This run uses the IHP SG13G2 PDK with a modified .lib file. The gates' delay, capacitance and power values were changed, so the results differ from those of the original IHP SG13G2. The other PDK files (.lef, .gds, wire RC) are unchanged.

`config.mk`:
```
export PLATFORM = ihp-sg13g2
export DESIGN_NAME = score_display_ctrl
export DESIGN_NICKNAME = d
export VERILOG_FILES = /design/src/rtl/score_display_ctrl.sv
export SDC_FILE = /design/constraint.sdc
export NUM_CORES = 1
export LEC_CHECK = 0
export BUFFER_PORTS_ARGS = -buffer_cell sg13g2_buf_2
export CAP_MARGIN = 30
export CORE_MARGIN = 20
export CORE_UTILIZATION = 30
export CTS_BUF_LIST = sg13g2_buf_4 sg13g2_buf_8
export CTS_CLUSTER_SIZE = 8
export DETAILED_ROUTE_END_ITERATION = 10
export LIB_FILES = /design/modified/sg13g2_stdcell_typ_1p20V_25C.lib
export SLEW_MARGIN = 20
export SYNTH_ARGS = -nofsm -noshare
export SYNTH_HDL_FRONTEND = slang
export SYNTH_SLANG_ARGS = --single-unit
```
`constraint.sdc`:
```
create_clock -name Clock -period 1.15 [get_ports Clock]
set_input_delay 0.115 -clock Clock [delete_from_list [all_inputs] [get_ports Clock]]
set_output_delay 0.115 -clock Clock [all_outputs]
set_load 0.02 [all_outputs]
```
`src/rtl/score_display_ctrl.sv`:
```
// Collision score sequencer driving the two-digit HEX score decoder.
// Optional pause support is compiled in with `define SCORE_PAUSE_EN.
module score_display_ctrl #(
  parameter int MAX_COLLISIONS = 9,
  parameter int COOLDOWN       = 50_000_000,
  parameter int BLINK_DIV      = 25_000_000
) (
  input  logic       Clock,
  input  logic       Resetn,
  input  logic       Start,
  input  logic       CollisionIn,
`ifdef SCORE_PAUSE_EN
  input  logic       Pause,
`endif
  output logic [5:0] collision,
  output logic       DisplayEnable,
  output logic       Playing,
  output logic       GameOver
);

  // state       | meaning
  // S_IDLE      | waiting for Start, display blanked, score cleared
  // S_PLAYING   | counting hits with post-hit cooldown
  // S_GAME_OVER | score frozen at limit, display blinking
  // S_PAUSED    | hits and cooldown frozen (pause build only)
  typedef enum logic [1:0] {
    S_IDLE      = 2'd0,
    S_PLAYING   = 2'd1,
    S_GAME_OVER = 2'd2,
    S_PAUSED    = 2'd3
  } state_t;

  localparam int CD_W = (COOLDOWN > 0) ? $clog2(COOLDOWN + 1) : 1;
  localparam int BL_W = (BLINK_DIV > 1) ? $clog2(BLINK_DIV) : 1;
  localparam logic [5:0]      MAX_CNT = 6'(MAX_COLLISIONS);
  localparam logic [CD_W-1:0] CD_LOAD = CD_W'(COOLDOWN);
  localparam logic [BL_W-1:0] BL_LAST = BL_W'(BLINK_DIV - 1);

  state_t          state, state_nxt;
  logic            collin_q;
  logic [CD_W-1:0] cd_cnt;
  logic [BL_W-1:0] blink_cnt, blink_cnt_nxt;
  logic            blink_ph, blink_ph_nxt;
  logic            hit, count_hit, reach_max, restart, pause_req;
  logic            de_nxt, play_nxt, go_nxt;

`ifdef SCORE_PAUSE_EN
  assign pause_req = Pause;
`else
  assign pause_req = 1'b0;
`endif

  assign hit       = CollisionIn & ~collin_q;
  assign count_hit = (state == S_PLAYING) && hit && (cd_cnt == '0) && (collision < MAX_CNT);
  assign reach_max = count_hit && ((collision + 6'd1) == MAX_CNT);
  assign restart   = (state == S_GAME_OVER) && Start;

  always_ff @(posedge Clock or negedge Resetn) begin
    if (!Resetn) state <= S_IDLE;
    else         state <= state_nxt;
  end

  // Game-over on the limiting hit wins over a simultaneous pause request.
  always_comb begin
    state_nxt = state;
    case (state)
      S_IDLE:      if (Start) state_nxt = S_PLAYING;
      S_PLAYING: begin
        if (reach_max)      state_nxt = S_GAME_OVER;
        else if (pause_req) state_nxt = S_PAUSED;
      end
      S_PAUSED:    if (!pause_req) state_nxt = S_PLAYING;
      S_GAME_OVER: if (Start) state_nxt = S_PLAYING;
      default:     state_nxt = S_IDLE;
    endcase
  end

  always_comb begin
    blink_cnt_nxt = '0;
    blink_ph_nxt  = 1'b1;
    if ((state == S_GAME_OVER) && (state_nxt == S_GAME_OVER)) begin
      if (blink_cnt == BL_LAST) begin
        blink_cnt_nxt = '0;
        blink_ph_nxt  = ~blink_ph;
      end else begin
        blink_cnt_nxt = blink_cnt + BL_W'(1);
        blink_ph_nxt  = blink_ph;
      end
    end
  end

  always_comb begin
    de_nxt   = 1'b0;
    play_nxt = 1'b0;
    go_nxt   = 1'b0;
    case (state_nxt)
      S_PLAYING, S_PAUSED: begin
        de_nxt   = 1'b1;
        play_nxt = 1'b1;
      end
      S_GAME_OVER: begin
        de_nxt = blink_ph_nxt;
        go_nxt = 1'b1;
      end
      default: ;
    endcase
  end

  always_ff @(posedge Clock or negedge Resetn) begin
    if (!Resetn) begin
      collin_q      <= 1'b0;
      collision     <= '0;
      cd_cnt        <= '0;
      blink_cnt     <= '0;
      blink_ph      <= 1'b1;
      DisplayEnable <= 1'b0;
      Playing       <= 1'b0;
      GameOver      <= 1'b0;
    end else begin
      collin_q      <= CollisionIn;
      blink_cnt     <= blink_cnt_nxt;
      blink_ph      <= blink_ph_nxt;
      DisplayEnable <= de_nxt;
      Playing       <= play_nxt;
      GameOver      <= go_nxt;

      if ((state == S_IDLE) || restart) collision <= '0;
      else if (count_hit)               collision <= collision + 6'd1;

      // Cooldown only runs while actively playing; it holds in pause and game over.
      if ((state == S_IDLE) || restart)               cd_cnt <= '0;
      else if (count_hit)                             cd_cnt <= CD_LOAD;
      else if ((state == S_PLAYING) && (cd_cnt != '0)) cd_cnt <= cd_cnt - CD_W'(1);
    end
  end

endmodule

```
`ihp-sg13g2_excerpts/config.mk`:
```
# From ihp-sg13g2/config.mk (excerpt)
# The design's config.mk overrides what is set with ?=.
export DONT_USE_CELLS += \
sg13g2_lgcp_1 \
sg13g2_sighold \
sg13g2_slgcp_1 \
sg13g2_dfrbp_2
export IO_PLACER_V ?= Metal2
export IO_PLACER_H ?= Metal3
export MIN_ROUTING_LAYER    ?= Metal2
export MAX_ROUTING_LAYER    ?= Metal5
```
`ihp-sg13g2_excerpts/tech.lef`:
```
# From ihp-sg13g2/lef/sg13g2_tech.lef (excerpt)
LAYER Metal2
  TYPE ROUTING ;
  DIRECTION VERTICAL ;
  PITCH 0.48 ;
  WIDTH 0.20 ;
END Metal2
LAYER Metal3
  TYPE ROUTING ;
  DIRECTION HORIZONTAL ;
  PITCH 0.42 ;
  WIDTH 0.20 ;
END Metal3
LAYER Metal4
  TYPE ROUTING ;
  DIRECTION VERTICAL ;
  PITCH 0.48 ;
  WIDTH 0.20 ;
END Metal4
LAYER Metal5
  TYPE ROUTING ;
  DIRECTION HORIZONTAL ;
  PITCH 0.42 ;
  WIDTH 0.20 ;
END Metal5
# From ihp-sg13g2/lef/sg13g2_stdcell.lef (excerpt)
SITE CoreSite
  CLASS CORE ;
  SIZE 0.48 BY 3.78 ;
END CoreSite
```
`ihp-sg13g2_excerpts/setRC.tcl`:
```
# From ihp-sg13g2/setRC.tcl (excerpt)
# kohm/um and pF/um, for estimates until the routed wires are extracted.
set_layer_rc -layer Metal2 -resistance 2.53519E-03 -capacitance 1.69121E-04
set_layer_rc -layer Metal3 -resistance 1.54329E-03 -capacitance 1.82832E-04
set_layer_rc -layer Metal4 -resistance 6.31424E-04 -capacitance 1.66454E-04
set_layer_rc -layer Metal5 -resistance 6.84051E-04 -capacitance 8.57431E-05
set_wire_rc -signal -resistance 2.07259E-03 -capacitance 1.73072E-04
set_wire_rc -clock -resistance 2.48603E-03 -capacitance 1.44812E-04
```
`ihp-sg13g2_excerpts/modified/cells.lib`:
```
/* modified .lib (not the original values) */
/* An excerpt, not the whole library; the values are the modified ones that the flow read. Cells:
   for some kinds of gate, the type with the most total area after synthesis of the first run. Some
   cells of the worst setup path after synthesis of the first run are included. Some of that path's
   arcs have their delay table, with only the index points near the path's slews and loads. Where
   several tables fit an arc's edges, the slowest sets its delay; tables that set no delay on this
   path are left out. Further tables are examples, with their first few index points only. Other
   cells, attributes and tables are omitted. */
/* /design/modified/sg13g2_stdcell_typ_1p20V_25C.lib (modified) */
library (sg13g2_stdcell_typ_1p20V_25C) {
  delay_model : table_lookup;
  capacitive_load_unit (1,pf);
  leakage_power_unit : "1pW";
  time_unit : "1ns";
  voltage_unit : "1V";
  nom_voltage : 1.2;
  power_lut_template (POWER_7x7ds1) {
    variable_1 : input_transition_time;
    variable_2 : total_output_net_capacitance;
  }
  lu_table_template (TIMING_DELAY_7x7ds1) {
    variable_1 : input_net_transition;
    variable_2 : total_output_net_capacitance;
  }
  power_lut_template (passive_POWER_7x1ds1) {
    variable_1 : input_transition_time;
  }
  cell (sg13g2_a21oi_1) {
    area : 9.072;
    cell_leakage_power : 120.201;
    pin (Y) {
      direction : "output";
      function : "!((A1*A2)+B1)";
      timing () {
        related_pin : "A1";
        timing_sense : negative_unate;
        timing_type : combinational;
        cell_rise (TIMING_DELAY_7x7ds1) {
          index_1 ("0.0186, 0.0966, 0.174");
          index_2 ("0.001, 0.0234, 0.039");
          values ( \
            "0.0300225, 0.11437, 0.171991", \
            "0.0464946, 0.135144, 0.193036", \
            "0.0555114, 0.152609, 0.211238" \
          );
        }
      }
    }
    pin (A1) {
      direction : "input";
      capacitance : 0.00301392;
    }
    pin (A2) {
      direction : "input";
      capacitance : 0.00304949;
    }
    pin (B1) {
      direction : "input";
      capacitance : 0.00287829;
    }
  }
  cell (sg13g2_and2_1) {
    area : 9.072;
    cell_leakage_power : 145.867;
    pin (X) {
      direction : "output";
      function : "(A*B)";
    }
    pin (A) {
      direction : "input";
      capacitance : 0.0020849;
    }
    pin (B) {
      direction : "input";
      capacitance : 0.00207962;
    }
  }
  cell (sg13g2_and3_1) {
    area : 12.7008;
    pin (X) {
      direction : "output";
      function : "(A*B*C)";
      timing () {
        related_pin : "C";
        timing_sense : positive_unate;
        timing_type : combinational;
        cell_rise (TIMING_DELAY_7x7ds1) {
          index_1 ("0.0186, 0.0966, 0.174");
          index_2 ("0.001, 0.0234");
          values ( \
            "0.0864914, 0.149792", \
            "0.11088, 0.174729", \
            "0.128334, 0.193408" \
          );
        }
      }
    }
    pin (A) {
      direction : "input";
      capacitance : 0.00207929;
    }
    pin (B) {
      direction : "input";
      capacitance : 0.00206182;
    }
    pin (C) {
      direction : "input";
      capacitance : 0.00206843;
    }
  }
  cell (sg13g2_buf_1) {
    area : 7.2576;
    cell_leakage_power : 72.8092;
    pin (X) {
      direction : "output";
      function : "A";
      timing () {
        related_pin : "A";
        timing_sense : positive_unate;
        timing_type : combinational;
        cell_fall (TIMING_DELAY_7x7ds1) {
          index_1 ("0.0186, 0.0966");
          index_2 ("0.001, 0.0234");
          values ( \
            "0.0358348, 0.0733659", \
            "0.0581273, 0.0966525" \
          );
        }
      }
    }
    pin (A) {
      direction : "input";
      capacitance : 0.00221812;
    }
  }
  cell (sg13g2_dfrbpq_1) {
    area : 48.9888;
    cell_leakage_power : 280.784;
    pin (Q) {
      direction : "output";
      function : "IQ";
      timing () {
        related_pin : "CLK";
        timing_sense : non_unate;
        timing_type : rising_edge;
        cell_rise (TIMING_DELAY_7x7ds1) {
          index_1 ("0.0186, 0.0966");
          index_2 ("0.001, 0.0234, 0.039, 0.0648");
          values ( \
            "0.162564, 0.230418, 0.275467, 0.350212", \
            "0.201638, 0.27009, 0.315259, 0.389632" \
          );
        }
      }
    }
    pin (CLK) {
      direction : "input";
      capacitance : 0.00193878;
      internal_power () {
        rise_power (passive_POWER_7x1ds1) {
          index_1 ("0.0186, 0.0966, 0.174");
          values ( \
            "0.00972118, 0.00938124, 0.00940447" \
          );
        }
      }
    }
    pin (D) {
      direction : "input";
      capacitance : 0.000993734;
    }
    pin (RESET_B) {
      direction : "input";
      capacitance : 0.00356066;
    }
    ff (IQ,IQN) {
      clear : "RESET_B'";
      clocked_on : "CLK";
      next_state : "D";
    }
  }
  cell (sg13g2_inv_1) {
    area : 5.4432;
    cell_leakage_power : 42.8422;
    pin (Y) {
      direction : "output";
      function : "!(A)";
      timing () {
        related_pin : "A";
        timing_sense : negative_unate;
        timing_type : combinational;
        cell_rise (TIMING_DELAY_7x7ds1) {
          index_1 ("0.0186, 0.0966");
          index_2 ("0.001, 0.0234");
          values ( \
            "0.0201534, 0.083199", \
            "0.0390367, 0.124831" \
          );
        }
      }
    }
    pin (A) {
      direction : "input";
      capacitance : 0.00200722;
    }
  }
  cell (sg13g2_mux2_1) {
    area : 18.144;
    cell_leakage_power : 189.681;
    pin (X) {
      direction : "output";
      function : "(!S*A0)+(S*A1)";
      timing () {
        related_pin : "S";
        timing_sense : negative_unate;
        timing_type : combinational;
        when : "(A0 * !A1)";
        cell_fall (TIMING_DELAY_7x7ds1) {
          index_1 ("0.0186, 0.0966");
          index_2 ("0.001, 0.0234, 0.039");
          values ( \
            "0.0970249, 0.143279, 0.168568", \
            "0.120394, 0.166598, 0.191972" \
          );
        }
      }
    }
    pin (A0) {
      direction : "input";
      capacitance : 0.00225225;
    }
    pin (A1) {
      direction : "input";
      capacitance : 0.00233653;
    }
    pin (S) {
      direction : "input";
      capacitance : 0.00409075;
    }
  }
  cell (sg13g2_nand2_1) {
    area : 7.2576;
    pin (Y) {
      direction : "output";
      function : "!(A*B)";
      timing () {
        related_pin : "B";
        timing_sense : negative_unate;
        timing_type : combinational;
        cell_fall (TIMING_DELAY_7x7ds1) {
          index_1 ("0.0186, 0.0966, 0.174");
          index_2 ("0.001, 0.0234, 0.039");
          values ( \
            "0.0361127, 0.13202, 0.197615", \
            "0.0614852, 0.170012, 0.236414", \
            "0.0761903, 0.20225, 0.271922" \
          );
        }
      }
    }
    pin (A) {
      direction : "input";
      capacitance : 0.00285707;
    }
    pin (B) {
      direction : "input";
      capacitance : 0.00294834;
    }
  }
  cell (sg13g2_nand3_1) {
    area : 9.072;
    cell_leakage_power : 74.9789;
    pin (Y) {
      direction : "output";
      function : "!(A*B*C)";
    }
    pin (A) {
      direction : "input";
      capacitance : 0.00285097;
    }
    pin (B) {
      direction : "input";
      capacitance : 0.0029794;
    }
    pin (C) {
      direction : "input";
      capacitance : 0.00294938;
    }
  }
  cell (sg13g2_nor2_1) {
    area : 7.2576;
    cell_leakage_power : 52.2418;
    pin (Y) {
      direction : "output";
      function : "!(A+B)";
      internal_power () {
        related_pin : "B";
        rise_power (POWER_7x7ds1) {
          index_1 ("0.0186, 0.0966, 0.174");
          index_2 ("0.001, 0.0234");
          values ( \
            "0.00319907, 0.00379743", \
            "0.00307961, 0.00343467", \
            "0.00330029, 0.003403" \
          );
        }
      }
    }
    pin (A) {
      direction : "input";
      capacitance : 0.00200685;
    }
    pin (B) {
      direction : "input";
      capacitance : 0.00192658;
    }
  }
  cell (sg13g2_nor3_1) {
    area : 9.072;
    pin (Y) {
      direction : "output";
      function : "!(A+B+C)";
      timing () {
        related_pin : "A";
        timing_sense : negative_unate;
        timing_type : combinational;
        cell_rise (TIMING_DELAY_7x7ds1) {
          index_1 ("0.0186, 0.0966");
          index_2 ("0.001, 0.0234");
          values ( \
            "0.0667869, 0.239774", \
            "0.0890358, 0.263596" \
          );
        }
      }
    }
    pin (A) {
      direction : "input";
      capacitance : 0.00198725;
    }
    pin (B) {
      direction : "input";
      capacitance : 0.00199469;
    }
    pin (C) {
      direction : "input";
      capacitance : 0.00191318;
    }
  }
  cell (sg13g2_o21ai_1) {
    area : 9.072;
    cell_leakage_power : 94.98;
    pin (Y) {
      direction : "output";
      function : "!((A1+A2)*B1)";
      timing () {
        related_pin : "A1";
        timing_sense : negative_unate;
        timing_type : combinational;
        cell_rise (TIMING_DELAY_7x7ds1) {
          index_1 ("0.0186, 0.0966, 0.174");
          index_2 ("0.001, 0.0234, 0.039");
          values ( \
            "0.0601573, 0.201264, 0.297886", \
            "0.0858135, 0.230429, 0.327305", \
            "0.102496, 0.255389, 0.352619" \
          );
        }
      }
    }
    pin (A1) {
      direction : "input";
      capacitance : 0.00310183;
    }
    pin (A2) {
      direction : "input";
      capacitance : 0.00307335;
    }
    pin (B1) {
      direction : "input";
      capacitance : 0.00295286;
    }
  }
  cell (sg13g2_or3_1) {
    area : 12.7008;
    cell_leakage_power : 118.265;
    pin (X) {
      direction : "output";
      function : "(A+B+C)";
      timing () {
        related_pin : "A";
        timing_sense : positive_unate;
        timing_type : combinational;
        cell_rise (TIMING_DELAY_7x7ds1) {
          index_1 ("0.0186, 0.0966, 0.174");
          index_2 ("0.001, 0.0234");
          values ( \
            "0.050354, 0.103114", \
            "0.0822448, 0.135312", \
            "0.103926, 0.157845" \
          );
        }
      }
    }
    pin (A) {
      direction : "input";
      capacitance : 0.0022051;
    }
    pin (B) {
      direction : "input";
      capacitance : 0.00214849;
    }
    pin (C) {
      direction : "input";
      capacitance : 0.00204262;
    }
  }
  cell (sg13g2_xor2_1) {
    area : 14.5152;
    cell_leakage_power : 114.587;
    pin (X) {
      direction : "output";
      function : "(A^B)";
      timing () {
        related_pin : "A";
        timing_sense : non_unate;
        timing_type : combinational;
        cell_rise (TIMING_DELAY_7x7ds1) {
          index_1 ("0.0186, 0.0966");
          index_2 ("0.001, 0.0234");
          values ( \
            "0.0416956, 0.135374", \
            "0.0620111, 0.158875" \
          );
        }
      }
      internal_power () {
        related_pin : "B";
        rise_power (POWER_7x7ds1) {
          index_1 ("0.0186, 0.0966");
          index_2 ("0.001, 0.0234, 0.039");
          values ( \
            "0.00608567, 0.00572708, 0.0055417", \
            "0.00548886, 0.00544131, 0.00532154" \
          );
        }
      }
    }
    pin (A) {
      direction : "input";
      capacitance : 0.00379188;
    }
    pin (B) {
      direction : "input";
      capacitance : 0.0033895;
    }
  }
}
```
# results with the modified .lib
== Cells and area after synthesis of the first run, for the excerpt's cell types ==
{| class="wikitable"
|+ Cells by type
! cell type !! count !! total area (µm²)
|-
| dfrbpq_1 || 62 || 3,037.3
|-
| nor2_1 || 46 || 333.8
|-
| xor2_1 || 16 || 232.2
|-
| nand3_1 || 21 || 190.5
|-
| nand2_1 || 25 || 181.4
|-
| o21ai_1 || 19 || 172.4
|-
| mux2_1 || 9 || 163.3
|-
| a21oi_1 || 15 || 136.1
|-
| nor3_1 || 14 || 127.0
|-
| and2_1 || 12 || 108.9
|-
| or3_1 || 7 || 88.9
|-
| buf_1 || 11 || 79.8
|-
| and3_1 || 6 || 76.2
|-
| inv_1 || 13 || 70.8
|-
| types not in the excerpt (15) || 64 || 825.6
|-
| total || 340 || 5,824.2
|}

== Slew, load and delay along the worst setup path after synthesis of the first run ==
OpenSTA, ideal clock, no wires.

* Path type: register to register
* Clock arrival at the launching flip-flop: 0.0000 ns

{| class="wikitable"
|+ Arcs
! cell type !! timing arc !! edge in and out !! slew at the input (ns) !! fanout !! load capacitance (pF) !! cell delay (ns) !! arrival at the output (ns)
|-
| dfrbpq_1 || CLK->Q || rise->rise || 0.0000 || 6 || 0.0312 || 0.2436 || 0.2436
|-
| nor2b_1 || B_N->Y || rise->rise || 0.1399 || 1 || 0.0022 || 0.1086 || 0.3522
|-
| buf_1 || A->X || rise->rise || 0.0486 || 8 || 0.0218 || 0.0840 || 0.4362
|-
| and3_1 || C->X || rise->rise || 0.0662 || 1 || 0.0022 || 0.1049 || 0.5411
|-
| buf_1 || A->X || rise->rise || 0.0267 || 6 || 0.0174 || 0.0689 || 0.6100
|-
| nand2_1 || B->Y || rise->fall || 0.0544 || 2 || 0.0052 || 0.0668 || 0.6769
|-
| buf_1 || A->X || fall->fall || 0.0486 || 10 || 0.0228 || 0.0813 || 0.7581
|-
| nor3_1 || A->Y || fall->rise || 0.0532 || 1 || 0.0041 || 0.1009 || 0.8590
|-
| mux2_1 || S->X || rise->fall || 0.0940 || 1 || 0.0010 || 0.1196 || 0.9786
|}

* Data arrival time: 0.9786 ns
* Data required time: 1.0272 ns
* Slack: 0.0486 ns

# results with the modified .lib
==> flow_summary_export.csv, run 1 <==
group,metric,value,unit
sta,fin_crit_sh,0.930,
placement,dpl.hpwl,7.02,mm
sta,drv_fanout,1,
drt,viasPerCell,6.19,
worst_hold_path,hold_path_class,"in2reg",
sta,finalSetupViolCount,0,
drt,num_vias,2599,
drt,dr.pass1.iters,4,
global_routing,antenna_found_initial,0,
yosys,synth.net_count,344,
setup_path,crit_required,1170,ps
yosys,synth_top_area_cell,"dfrbpq_1",
yosys,synth.avg_cell_area,17.1,µm²
setup_path,crit_arrival,1090,ps
worst_hold_path,holdPathEnd,"collin_q$_DFF_PN0_",
job,cap_violations,0,
pwr,vdd_drop_max,0.00956,V
yosys,yosysMostFrequentCell,"dfrbpq_1",
final_layout,layout.nets,424,
placement,pre_cts_ws,5.17,ps
drt,routedWlPerCell,23.0,µm
placement,placedCellCount,388,
global_routing,globalRouteOverflowTotal,0,
sta,fin_ws,80.0,ps
die,row_count,36,
pwr,p_total,5.97,mW
sta,period_minus_slack,1070,ps
setup_path,reg2reg_depth,6,
sta,max-slew-margin-rel,0.917,
die,design.core.area,18900,µm²
final_layout,regArea,3040,µm²
final_layout,n_fill_cell,1197,
clock_tree,cts_max_path_buffers,2,
global_routing,grt_use_total,0.0428,
global_routing,grt_max_degree,17,
yosys,ys_types,29,
sta,worst_pin_slew,209,ps
setup_path,path_max_fanout,7,
drt,ant_nets,0,
setup_path,r2r_setup_slack,80,ps
yosys,synth_ff_type,"dfrbpq_1",
yosys,ys_seq_elements,62,
pwr,leakagePower,671,nW
global_routing,grt_pass1_vias,2716,
sta,fin_skew,14.6,ps
setup_path,r2r_end,"collision[2]$_DFFE_PN0P_",
placement,gp_congestion,0.458,
sta,max_freq,935,MHz
die,die_area,32200,µm²
setup_path,worst-path-buf-inv,1,
clock_tree,cts_sinks,62,
setup_path,worstSetupPathType,"reg2reg",
sta,whs,45.9,ps
setup_path,endpoint_kind,"flop",
drt,drt-total-wl,9.67,mm
final_layout,num_antenna_cells,0,
setup_path,startpoint_type,"flop",
pwr,powerDensity,889,nW/µm²
clock_tree,clk_pin_slew_worst_paths,20,ps
die,die_h,179,µm
yosys,ys_top_cells_by_area,"dfrbpq_1 52%, nor2_1 5.7%, xor2_1 4.0%, nand3_1 3.3%, nand2_1 3.1%",
setup_path,crit_chain,"nor4_2 -> and3_2 -> nand3_1 -> buf_1 -> nor3_1 -> mux2_1",
final_layout,multi_input_area,2630,µm²
drt,route.detailed.drc,0,
worst_hold_path,hp-start,"CollisionIn",
yosys,syn_area,5820,µm²
sta,slew_violations,0,
setup_path,crit_family,"simple AND/OR/NAND/NOR gates",
placement,port_buffers,12,
status,violations,"max-fanout violations",
sta,tns,0,ps
final_layout,synthToLayoutAreaGrowth,15.4,%
final_layout,drive_gt1_frac,0.112,
drt,drt-initial-drc-count,137,
worst_hold_path,min_path_cells,1,
die,die_w,179,µm
status,status,"finished with violations",
clock_tree,cts_made_buffers,17,
die,nWellTaps,0,
yosys,syn-instance-count,340,
final_layout,fin_cells,420,
clock_tree,cts_tree,"built",
die,ios,13,
clock_tree,cts-root-buf,"buf_8",
die,start_util,0.309,
setup_path,rr_startpoint,"cd_cnt[16]$_DFFE_PN0P_",
yosys,yosys_warnings,1,
clock_tree,cts_max_level,4,
setup_path,crit_slowest_cell,"dfrbpq_1",
yosys,yosysSeqAreaShare,0.521,
setup_path,critPathMaxStageDelay,210,ps
clock_tree,clk_latency,150,ps
yosys,synth_top_area_share,0.521,
sta,hold_viol_final,0,
yosys,yosys-top-cells-count,"62 x dfrbpq_1, 46 x nor2_1, 25 x nand2_1",
global_routing,grt_pass1_wl,15.9,mm
-- sequential cells by signal, indices dropped and copies added (netlist names) --
| signal | count |
|---|---|
| DisplayEnable | 1 |
| GameOver | 1 |
| Playing | 1 |
| blink_cnt | 25 |
| blink_ph | 1 |
| cd_cnt | 26 |
| collin_q | 1 |
| collision | 6 |
-- power breakdown --
part | internal (mW) | switching (mW)
Sequential | 2.95 | 0.139
Clock | 1.41 | 0.532
Combinational | 0.518 | 0.421
-- per-stage QoR --
step | utilization | area (µm²)
after floorplan | - | 5820
after global placement | 0.328 | 6190
after detailed placement | 0.328 | 6190
after CTS | 0.350 | 6620
after global routing | 0.356 | 6720
final | 0.356 | 6720
-- per-layer routing --
metal / GRT usage / vias to the layer above / routed length (µm)
Metal4: 0 / 0 / 135
Metal3: 0.0695 / 34 / 4230
Metal2: 0.106 / 1187 / 5300
Metal1: - / 1378 / -
Metal5: 0 / - / 0
-- worst reg2reg max path, stage delays in order, from the launching register on --
cell      delay [ps]
dfrbpq_1         210
nor4_2           130
and3_2           180
nand3_1          100
buf_1            100
nor3_1           110
mux2_1           120
-- worst max-delay path by stage --
stage / startpoint / to / cells after the start
3_5_place_dp: cd_cnt[12]$_DFFE_PN0P_ / cd_cnt[13]$_DFFE_PN0P_ / 5
2_1_floorplan: Playing$_DFF_PN0_ / collision[2]$_DFFE_PN0P_ / 8
6_report: cd_cnt[16]$_DFFE_PN0P_ / collision[2]$_DFFE_PN0P_ / 6
3_3_place_gp: cd_cnt[16]$_DFFE_PN0P_ / cd_cnt[13]$_DFFE_PN0P_ / 5
5_1_grt: blink_cnt[1]$_DFF_PN0_ / blink_cnt[20]$_DFF_PN0_ / 7
4_1_cts: blink_cnt[0]$_DFF_PN0_ / blink_cnt[11]$_DFF_PN0_ / 6
-- cell type report --
class,instances,share of cell area
inverter,13,0.0105
sequential,62,0.452
clock buffer,17,0.0597
multi-input combinational,252,0.391
timing repair buffer,74,0.0853
clock inverter,2,0.00162
-- placed cells by master (no fill, tap or decap), types with 5 or more instances in the layout --
master and count:
and2_1 12, o21ai_1 19, nand3_1 21, mux2_1 9, nand4_1 10, dfrbpq_1 62
nand2_1 25, buf_8 17, nor4_2 8, xor2_1 16, buf_2 16, nor2_1 46
a21oi_1 15, nand2b_1 7, xnor2_1 11, inv_1 15, nor4_1 5, nor3_1 14
or3_1 7, or2_1 5, buf_1 57, a21o_1 8
-- cells by family (layout without fill, tap and decap cells) --
group,count (synthesis),count (layout),synth area share
AND/OR/NAND/NOR,174,174,0.281
buffers and inverters,26,106,0.0315
XOR/XNOR,27,27,0.0673
AO/OA/AOI/OAI,42,42,0.0704
flip-flops,62,62,0.521
multiplexers,9,9,0.0280
-- timing repair --
item / 4_1_cts / 5_1_grt
endpoints found under the setup margin: 1 / 30
pin swaps: 2 / 10
hold buffers: 0 / 0
setup buffers: 1 / 12
resized for setup: 1 / 3
Power figures use the tool's default switching activity.
==> inputs of run 2 (changes only) <==
- ABC_AREA: unset -> 1
# results with the modified .lib
==> flow_summary_export.csv, run 2 <==
group,metric,value,unit
setup_path,startpoint_type,"flop",
pwr,powerDensity,774,nW/µm²
setup_path,critPathMaxStageDelay,170,ps
yosys,ys_seq_elements,62,
final_layout,largestRegisters,"cd_cnt: 26 flops, blink_cnt: 25 flops, collision: 6 flops",
final_layout,regArea,3040,µm²
final_layout,fin_util,0.413,
final_layout,n_fill_cell,1126,
drt,drt-initial-drc-count,105,
drt,routedWlPerCell,20.0,µm
sta,worst_pin_slew,181,ps
sta,fin_skew,4.41,ps
clock_tree,cts_sinks,62,
worst_hold_path,hold_path_class,"in2reg",
sta,period_minus_slack,1340,ps
yosys,ys_types,22,
placement,pre_cts_ws,-176,ps
placement,dpl.hpwl,7.16,mm
global_routing,grt_max_degree,17,
yosys,synth_ff_type,"dfrbpq_1",
sta,max-slew-margin-rel,0.928,
sta,finalSetupViolCount,46,
setup_path,crit_required,1240,ps
final_layout,synthToLayoutAreaGrowth,31.2,%
yosys,yosysMostFrequentCell,"nor2_1",
die,die_h,179,µm
worst_hold_path,hp-start,"Start",
die,start_util,0.315,
sta,fin_ws,-193,ps
placement,port_buffers,12,
yosys,yosys_warnings,1,
final_layout,drive_gt1_frac,0.317,
sta,max_freq,745,MHz
setup_path,crit_arrival,1430,ps
setup_path,path_max_fanout,5,
yosys,yosys-top-cells-count,"88 x nor2_1, 76 x inv_1, 62 x dfrbpq_1",
yosys,synth.net_count,404,
global_routing,grt_pass1_vias,2925,
yosys,synth_top_area_cell,"dfrbpq_1",
global_routing,grt_pass1_wl,17.0,mm
pwr,p_total,5.85,mW
clock_tree,clk_latency,210,ps
final_layout,final_common_cell,"buf_1",
yosys,syn-instance-count,400,
clock_tree,cts_made_buffers,17,
yosys,syn_area,5760,µm²
pwr,vdd_drop_max,0.00976,V
clock_tree,cts_max_path_buffers,2,
status,status,"finished with violations",
final_layout,layout.nets,525,
final_layout,num_antenna_cells,0,
clock_tree,cts_max_level,4,
drt,num_vias,2881,
final_layout,largest_reg_flops,26,
clock_tree,clk_pin_slew_worst_paths,20,ps
placement,gp_congestion,0.461,
setup_path,r2r_setup_slack,-190,ps
global_routing,grt_use_total,0.0467,
die,nWellTaps,0,
job,cap_violations,0,
setup_path,worstSetupPathType,"reg2reg",
global_routing,antenna_found_initial,0,
status,violations,"max-fanout violations, negative setup slack",
pwr,leakagePower,601,nW
sta,fin_crit_sh,1.17,
sta,tns,-6600,ps
setup_path,endpoint_kind,"flop",
worst_hold_path,min_path_cells,3,
setup_path,rr_startpoint,"cd_cnt[0]$_DFFE_PN0P_",
setup_path,reg2reg_depth,14,
worst_hold_path,holdPathEnd,"Playing$_DFF_PN0_",
final_layout,layout_common_cells,"71 x buf_1, 68 x inv_1, 62 x dfrbpq_1, 53 x nor2_1, 37 x nor2_2",
clock_tree,cts_tree,"built",
drt,route.detailed.drc,0,
yosys,synth.avg_cell_area,14.4,µm²
sta,slew_violations,0,
setup_path,r2r_end,"cd_cnt[12]$_DFFE_PN0P_",
die,row_count,35,
placement,placedCellCount,478,
die,die_area,31900,µm²
setup_path,crit_slowest_cell,"dfrbpq_1",
drt,viasPerCell,5.53,
sta,hold_viol_final,0,
final_layout,multi_input_area,2650,µm²
die,ios,13,
final_layout,regMostFlops,"cd_cnt",
drt,drt-total-wl,10.4,mm
die,die_w,179,µm
die,design.core.area,18300,µm²
clock_tree,cts-root-buf,"buf_4",
yosys,yosysSeqAreaShare,0.527,
final_layout,fin_cells,521,
setup_path,crit_chain,"nor2_2 -> nand3_1 -> nor4_2 -> nand3_1 -> buf_2 -> nor4_2 -> nand2_2 -> nor3_2 -> nor2_2 -> buf_4 -> inv_4 -> buf_2 -> a21oi_2 -> a21oi_1",
yosys,synth_top_area_share,0.527,
drt,ant_nets,0,
sta,rsz0062_at_grt,"true",
yosys,ys_top_cells_by_area,"dfrbpq_1 53%, nor2_1 11%, a21oi_1 9.1%, inv_1 7.2%, nor3_1 6.3%",
sta,drv_fanout,1,
global_routing,globalRouteOverflowTotal,0,
drt,dr.pass1.iters,4,
==> run 2: cell count changes in the layout (fill, tap and decap cells not counted), sizes merged, moves of 8 or more <==
| cell | before | now |
|---|---|---|
| nor2b | 2 | 10 |
| nor3 | 15 | 40 |
| buf | 91 | 128 |
| nor2 | 47 | 90 |
| a21o | 8 | 0 |
| xor2 | 16 | 0 |
| o21ai | 19 | 2 |
| and2 | 12 | 3 |
| mux2 | 9 | 0 |
| nand3 | 21 | 9 |
| inv | 15 | 79 |
| nand4 | 10 | 1 |
| a21oi | 15 | 58 |
==> run 2: final cells by class <==
type / count / share of cell area
inverter: 77 / 0.0610
multi-input combinational: 251 / 0.351
clock inverter: 2 / 0.00144
timing repair buffer: 112 / 0.133
clock buffer: 17 / 0.0519
sequential: 62 / 0.402
==> run 2: cells by family after synthesis <==
kind of cell / share of synthesized area
simple gates: 0.272
xor+xnor: 0.0151
flops: 0.527
buf+inv: 0.0911
compound gates: 0.0945
==> run 2: critical path, delay by kind of cell, from the launching register on <==
| kind | cells | cell delay [ps] |
|---|---|---|
| compound gates | 2 | 90 |
| buf+inv | 4 | 240 |
| flops | 1 | 170 |
| simple gates | 8 | 730 |
==> run 2: worst max path at each step <==
stage,startpoint,cells past startpoint,to
after global routing,cd_cnt[0]$_DFFE_PN0P_,13,cd_cnt[20]$_DFFE_PN0P_
after floorplan,cd_cnt[0]$_DFFE_PN0P_,11,cd_cnt[13]$_DFFE_PN0P_
after detailed placement,cd_cnt[0]$_DFFE_PN0P_,13,cd_cnt[20]$_DFFE_PN0P_
final,cd_cnt[0]$_DFFE_PN0P_,14,cd_cnt[12]$_DFFE_PN0P_
after CTS,cd_cnt[0]$_DFFE_PN0P_,12,cd_cnt[11]$_DFFE_PN0P_
after global placement,blink_cnt[2]$_DFF_PN0_,12,blink_cnt[20]$_DFF_PN0_
==> run 2: where the power goes <==
part	total [mW]	switching (mW)	internal [mW]
clock	1.89	0.532	1.36
combinational	0.902	0.423	0.479
sequential	3.05	0.0926	2.96
==> run 2: timing repair <==
item | in CTS | in global routing
resized for setup | 55 | 61
hold buffers | 1 | 0
endpoints found under the hold margin | 1 | 0
pin swaps | 15 | 16
setup endpoints to repair | 45 | 52
setup buffers | 18 | 15
==> run 2: through the flow <==
stage | hold WS (ps) | instance area, µm²
3_3_place_gp | 196 | 6440
3_5_place_dp | 198 | 6440
6_report | 66.2 | 7550
4_1_cts | 45.4 | 7250
5_1_grt | 47.9 | 7550
2_1_floorplan | 149 | 5830
==> run 2: layer usage <==
layer,up-vias,wire length [µm],GRT usage
Metal1,1566,-,-
Metal2,1267,6140,0.122
Metal3,46,4050,0.0707
Metal4,2,216,0
Metal5,-,35,0
==> inputs of run 3 (changes only) <==
- BUFFER_PORTS_ARGS: -buffer_cell sg13g2_buf_2 -> -buffer_cell sg13g2_buf_4
- CORE_ASPECT_RATIO: unset -> 0.5
# results with the modified .lib
==> flow_summary_export.csv, run 3 (synthesis gave the netlist of run 2 again) <==
group,metric,value,unit
sta,drv_fanout,1,
sta,max_freq,753,MHz
die,design.core.area,18500,µm²
status,status,"finished with violations",
sta,fin_skew,2.48,ps
global_routing,antenna_found_initial,0,
pwr,power_frac_comb,0.155,
pwr,power_switching_share,0.180,
die,row_count,25,
global_routing,grt_use_total,0.0429,
placement,gp_congestion,0.453,
die,die_h,138,µm
setup_path,worstSetupPathType,"reg2reg",
setup_path,rr_startpoint,"cd_cnt[0]$_DFFE_PN0P_",
drt,drt-total-wl,9.88,mm
die,start_util,0.312,
drt,wl_metal3,4.05,mm
die,ios,13,
setup_path,reg2reg_depth,13,
global_routing,globalRouteOverflowTotal,0,
drt,viasPerCell,5.38,
sta,slew_violations,0,
sta,rsz0062_at_grt,"true",
placement,port_buffers,12,
final_layout,synthToLayoutAreaGrowth,35.0,%
drt,wl_metal2,5.72,mm
final_layout,final_common_cell,"buf_1",
setup_path,crit_arrival,1350,ps
clock_tree,cts_max_level,4,
final_layout,layout.nets,528,
drt,dr.pass1.iters,4,
setup_path,critPathMaxStageDelay,180,ps
job,cap_violations,0,
pwr,leakagePower,605,nW
clock_tree,clk_latency,140,ps
setup_path,path_max_fanout,8,
drt,route.metal4.wl,113,µm
clock_tree,cts_sinks,62,
drt,route.detailed.drc,0,
sta,fin_ws,-178,ps
worst_hold_path,hold_path_class,"in2reg",
clock_tree,clk_pin_slew_worst_paths,20,ps
clock_tree,cts-root-buf,"buf_8",
clock_tree,cts_made_buffers,17,
pwr,powerDensity,760,nW/µm²
final_layout,drive_gt1_frac,0.319,
placement,dpl.hpwl,6.87,mm
die,nWellTaps,0,
setup_path,worst-path-buf-inv,3,
final_layout,regMostFlops,"cd_cnt",
pwr,vdd_drop_max,0.00489,V
pwr,seq_power_share,0.516,
final_layout,num_antenna_cells,0,
clock_tree,cts_tree,"built",
sta,tns,-5670,ps
setup_path,crit_slowest_cell,"dfrbpq_1",
sta,max-slew-margin-rel,0.904,
sta,fin_crit_sh,1.15,
setup_path,r2r_end,"cd_cnt[9]$_DFFE_PN0P_",
sta,worst_pin_slew,240,ps
worst_hold_path,holdPathEnd,"collin_q$_DFF_PN0_",
global_routing,grt_pass1_wl,16.7,mm
final_layout,largest_reg_flops,26,
final_layout,largestRegisters,"cd_cnt: 26 flops, blink_cnt: 25 flops, collision: 6 flops",
setup_path,startpoint_type,"flop",
setup_path,crit_family,"simple AND/OR/NAND/NOR gates",
setup_path,r2r_setup_slack,-180,ps
global_routing,grt_pass1_vias,3005,
clock_tree,cts_max_path_buffers,2,
worst_hold_path,hp-start,"CollisionIn",
final_layout,n_fill_cell,1107,
sta,finalSetupViolCount,46,
setup_path,crit_chain,"nor2_2 -> nand3_1 -> nor4_2 -> nand3_1 -> nor4_2 -> nand2_2 -> nor3_2 -> nor2_2 -> buf_8 -> buf_8 -> buf_1 -> o21ai_1 -> a21oi_2",
status,violations,"max-fanout violations, negative setup slack",
sta,hold_viol_final,0,
sta,period_minus_slack,1330,ps
drt,routedWlPerCell,18.9,µm
placement,placed_cell_area,6550,µm²
pwr,p_clk_frac,0.328,
pwr,power_switching,1.06,mW
global_routing,grt_max_degree,17,
die,die_area,32600,µm²
drt,num_vias,2817,
final_layout,layout_common_cells,"70 x buf_1, 68 x inv_1, 62 x dfrbpq_1, 55 x nor2_1, 35 x nor2_2",
setup_path,endpoint_kind,"flop",
drt,ant_nets,0,
worst_hold_path,min_path_cells,1,
drt,drt-initial-drc-count,120,
pwr,intPower,4.85,mW
setup_path,crit_required,1170,ps
die,die_w,236,µm
setup_path,cp.depth,13,
final_layout,fin_area,7770,µm²
[run 3: changes by cell type in the layout (fill, tap and decap cells not counted), moves of 2 or more]
| cell | change |
|---|---|
| nor3_1 | +3 |
| buf_8 | +8 |
| inv_4 | -2 |
| nor4_2 | +2 |
| nor2_1 | +2 |
| buf_4 | +9 |
| nor4_1 | -2 |
| nor2_2 | -2 |
| buf_2 | -13 |
| nor3_2 | -3 |
[run 3: worst max-delay path by stage]
stage,start,endpoint,slack (ps)
6_report,cd_cnt[0]$_DFFE_PN0P_,cd_cnt[9]$_DFFE_PN0P_,-180
5_1_grt,cd_cnt[0]$_DFFE_PN0P_,cd_cnt[8]$_DFFE_PN0P_,-290
2_1_floorplan,cd_cnt[0]$_DFFE_PN0P_,cd_cnt[13]$_DFFE_PN0P_,-160
3_5_place_dp,cd_cnt[0]$_DFFE_PN0P_,cd_cnt[2]$_DFFE_PN0P_,-160
3_3_place_gp,cd_cnt[0]$_DFFE_PN0P_,cd_cnt[23]$_DFFE_PN0P_,-130
4_1_cts,cd_cnt[0]$_DFFE_PN0P_,cd_cnt[20]$_DFFE_PN0P_,-160
[run 3: metrics by stage]
step	hold slack, ps	power (mW)	worst slack (ps)	util	std cells
finish	47.8	5.91	-178	0.421	524
global placement	193	3.80	-134	0.355	480
detailed placement	192	3.82	-164	0.355	480
floorplan	149	3.57	-162	-	400
CTS	39.2	5.88	-161	0.406	533
global route	24.6	6.17	-287	0.421	524
[run 3: per-layer routing]
layer | up-vias | global-route usage | share of wire
Metal5 | - | 0 | 0
Metal4 | 0 | 0 | 0.011
Metal3 | 24 | 0.0691 | 0.41
Metal2 | 1222 | 0.106 | 0.58
Metal1 | 1571 | - | -
[run 3: area by class of cell]
class	count	area (µm²)	area share
sequential	62	3040	0.391
multi-input combinational	251	2640	0.340
timing repair buffer	115	1220	0.157
inverter	77	464	0.0597
clock buffer	17	401	0.0516
clock inverter	2	10.9	0.00140
[run 3: power groups by stage]
stage          logic, mW  clock network [mW]  registers, mW
6_report           0.918                1.94           3.05
5_1_grt             1.03                2.06           3.08
4_1_cts            0.854                1.97           3.05
3_5_place_dp       0.761                   0           3.06
3_3_place_gp       0.748                   0           3.06
2_1_floorplan      0.528                   0           3.04
[run 3: repair_timing]
action / CTS / global route
pin swaps: 18 / 21
resized for setup: 56 / 64
setup buffers: 38 / 8
endpoints found under the setup margin: 45 / 52
hold buffers: 0 / 0
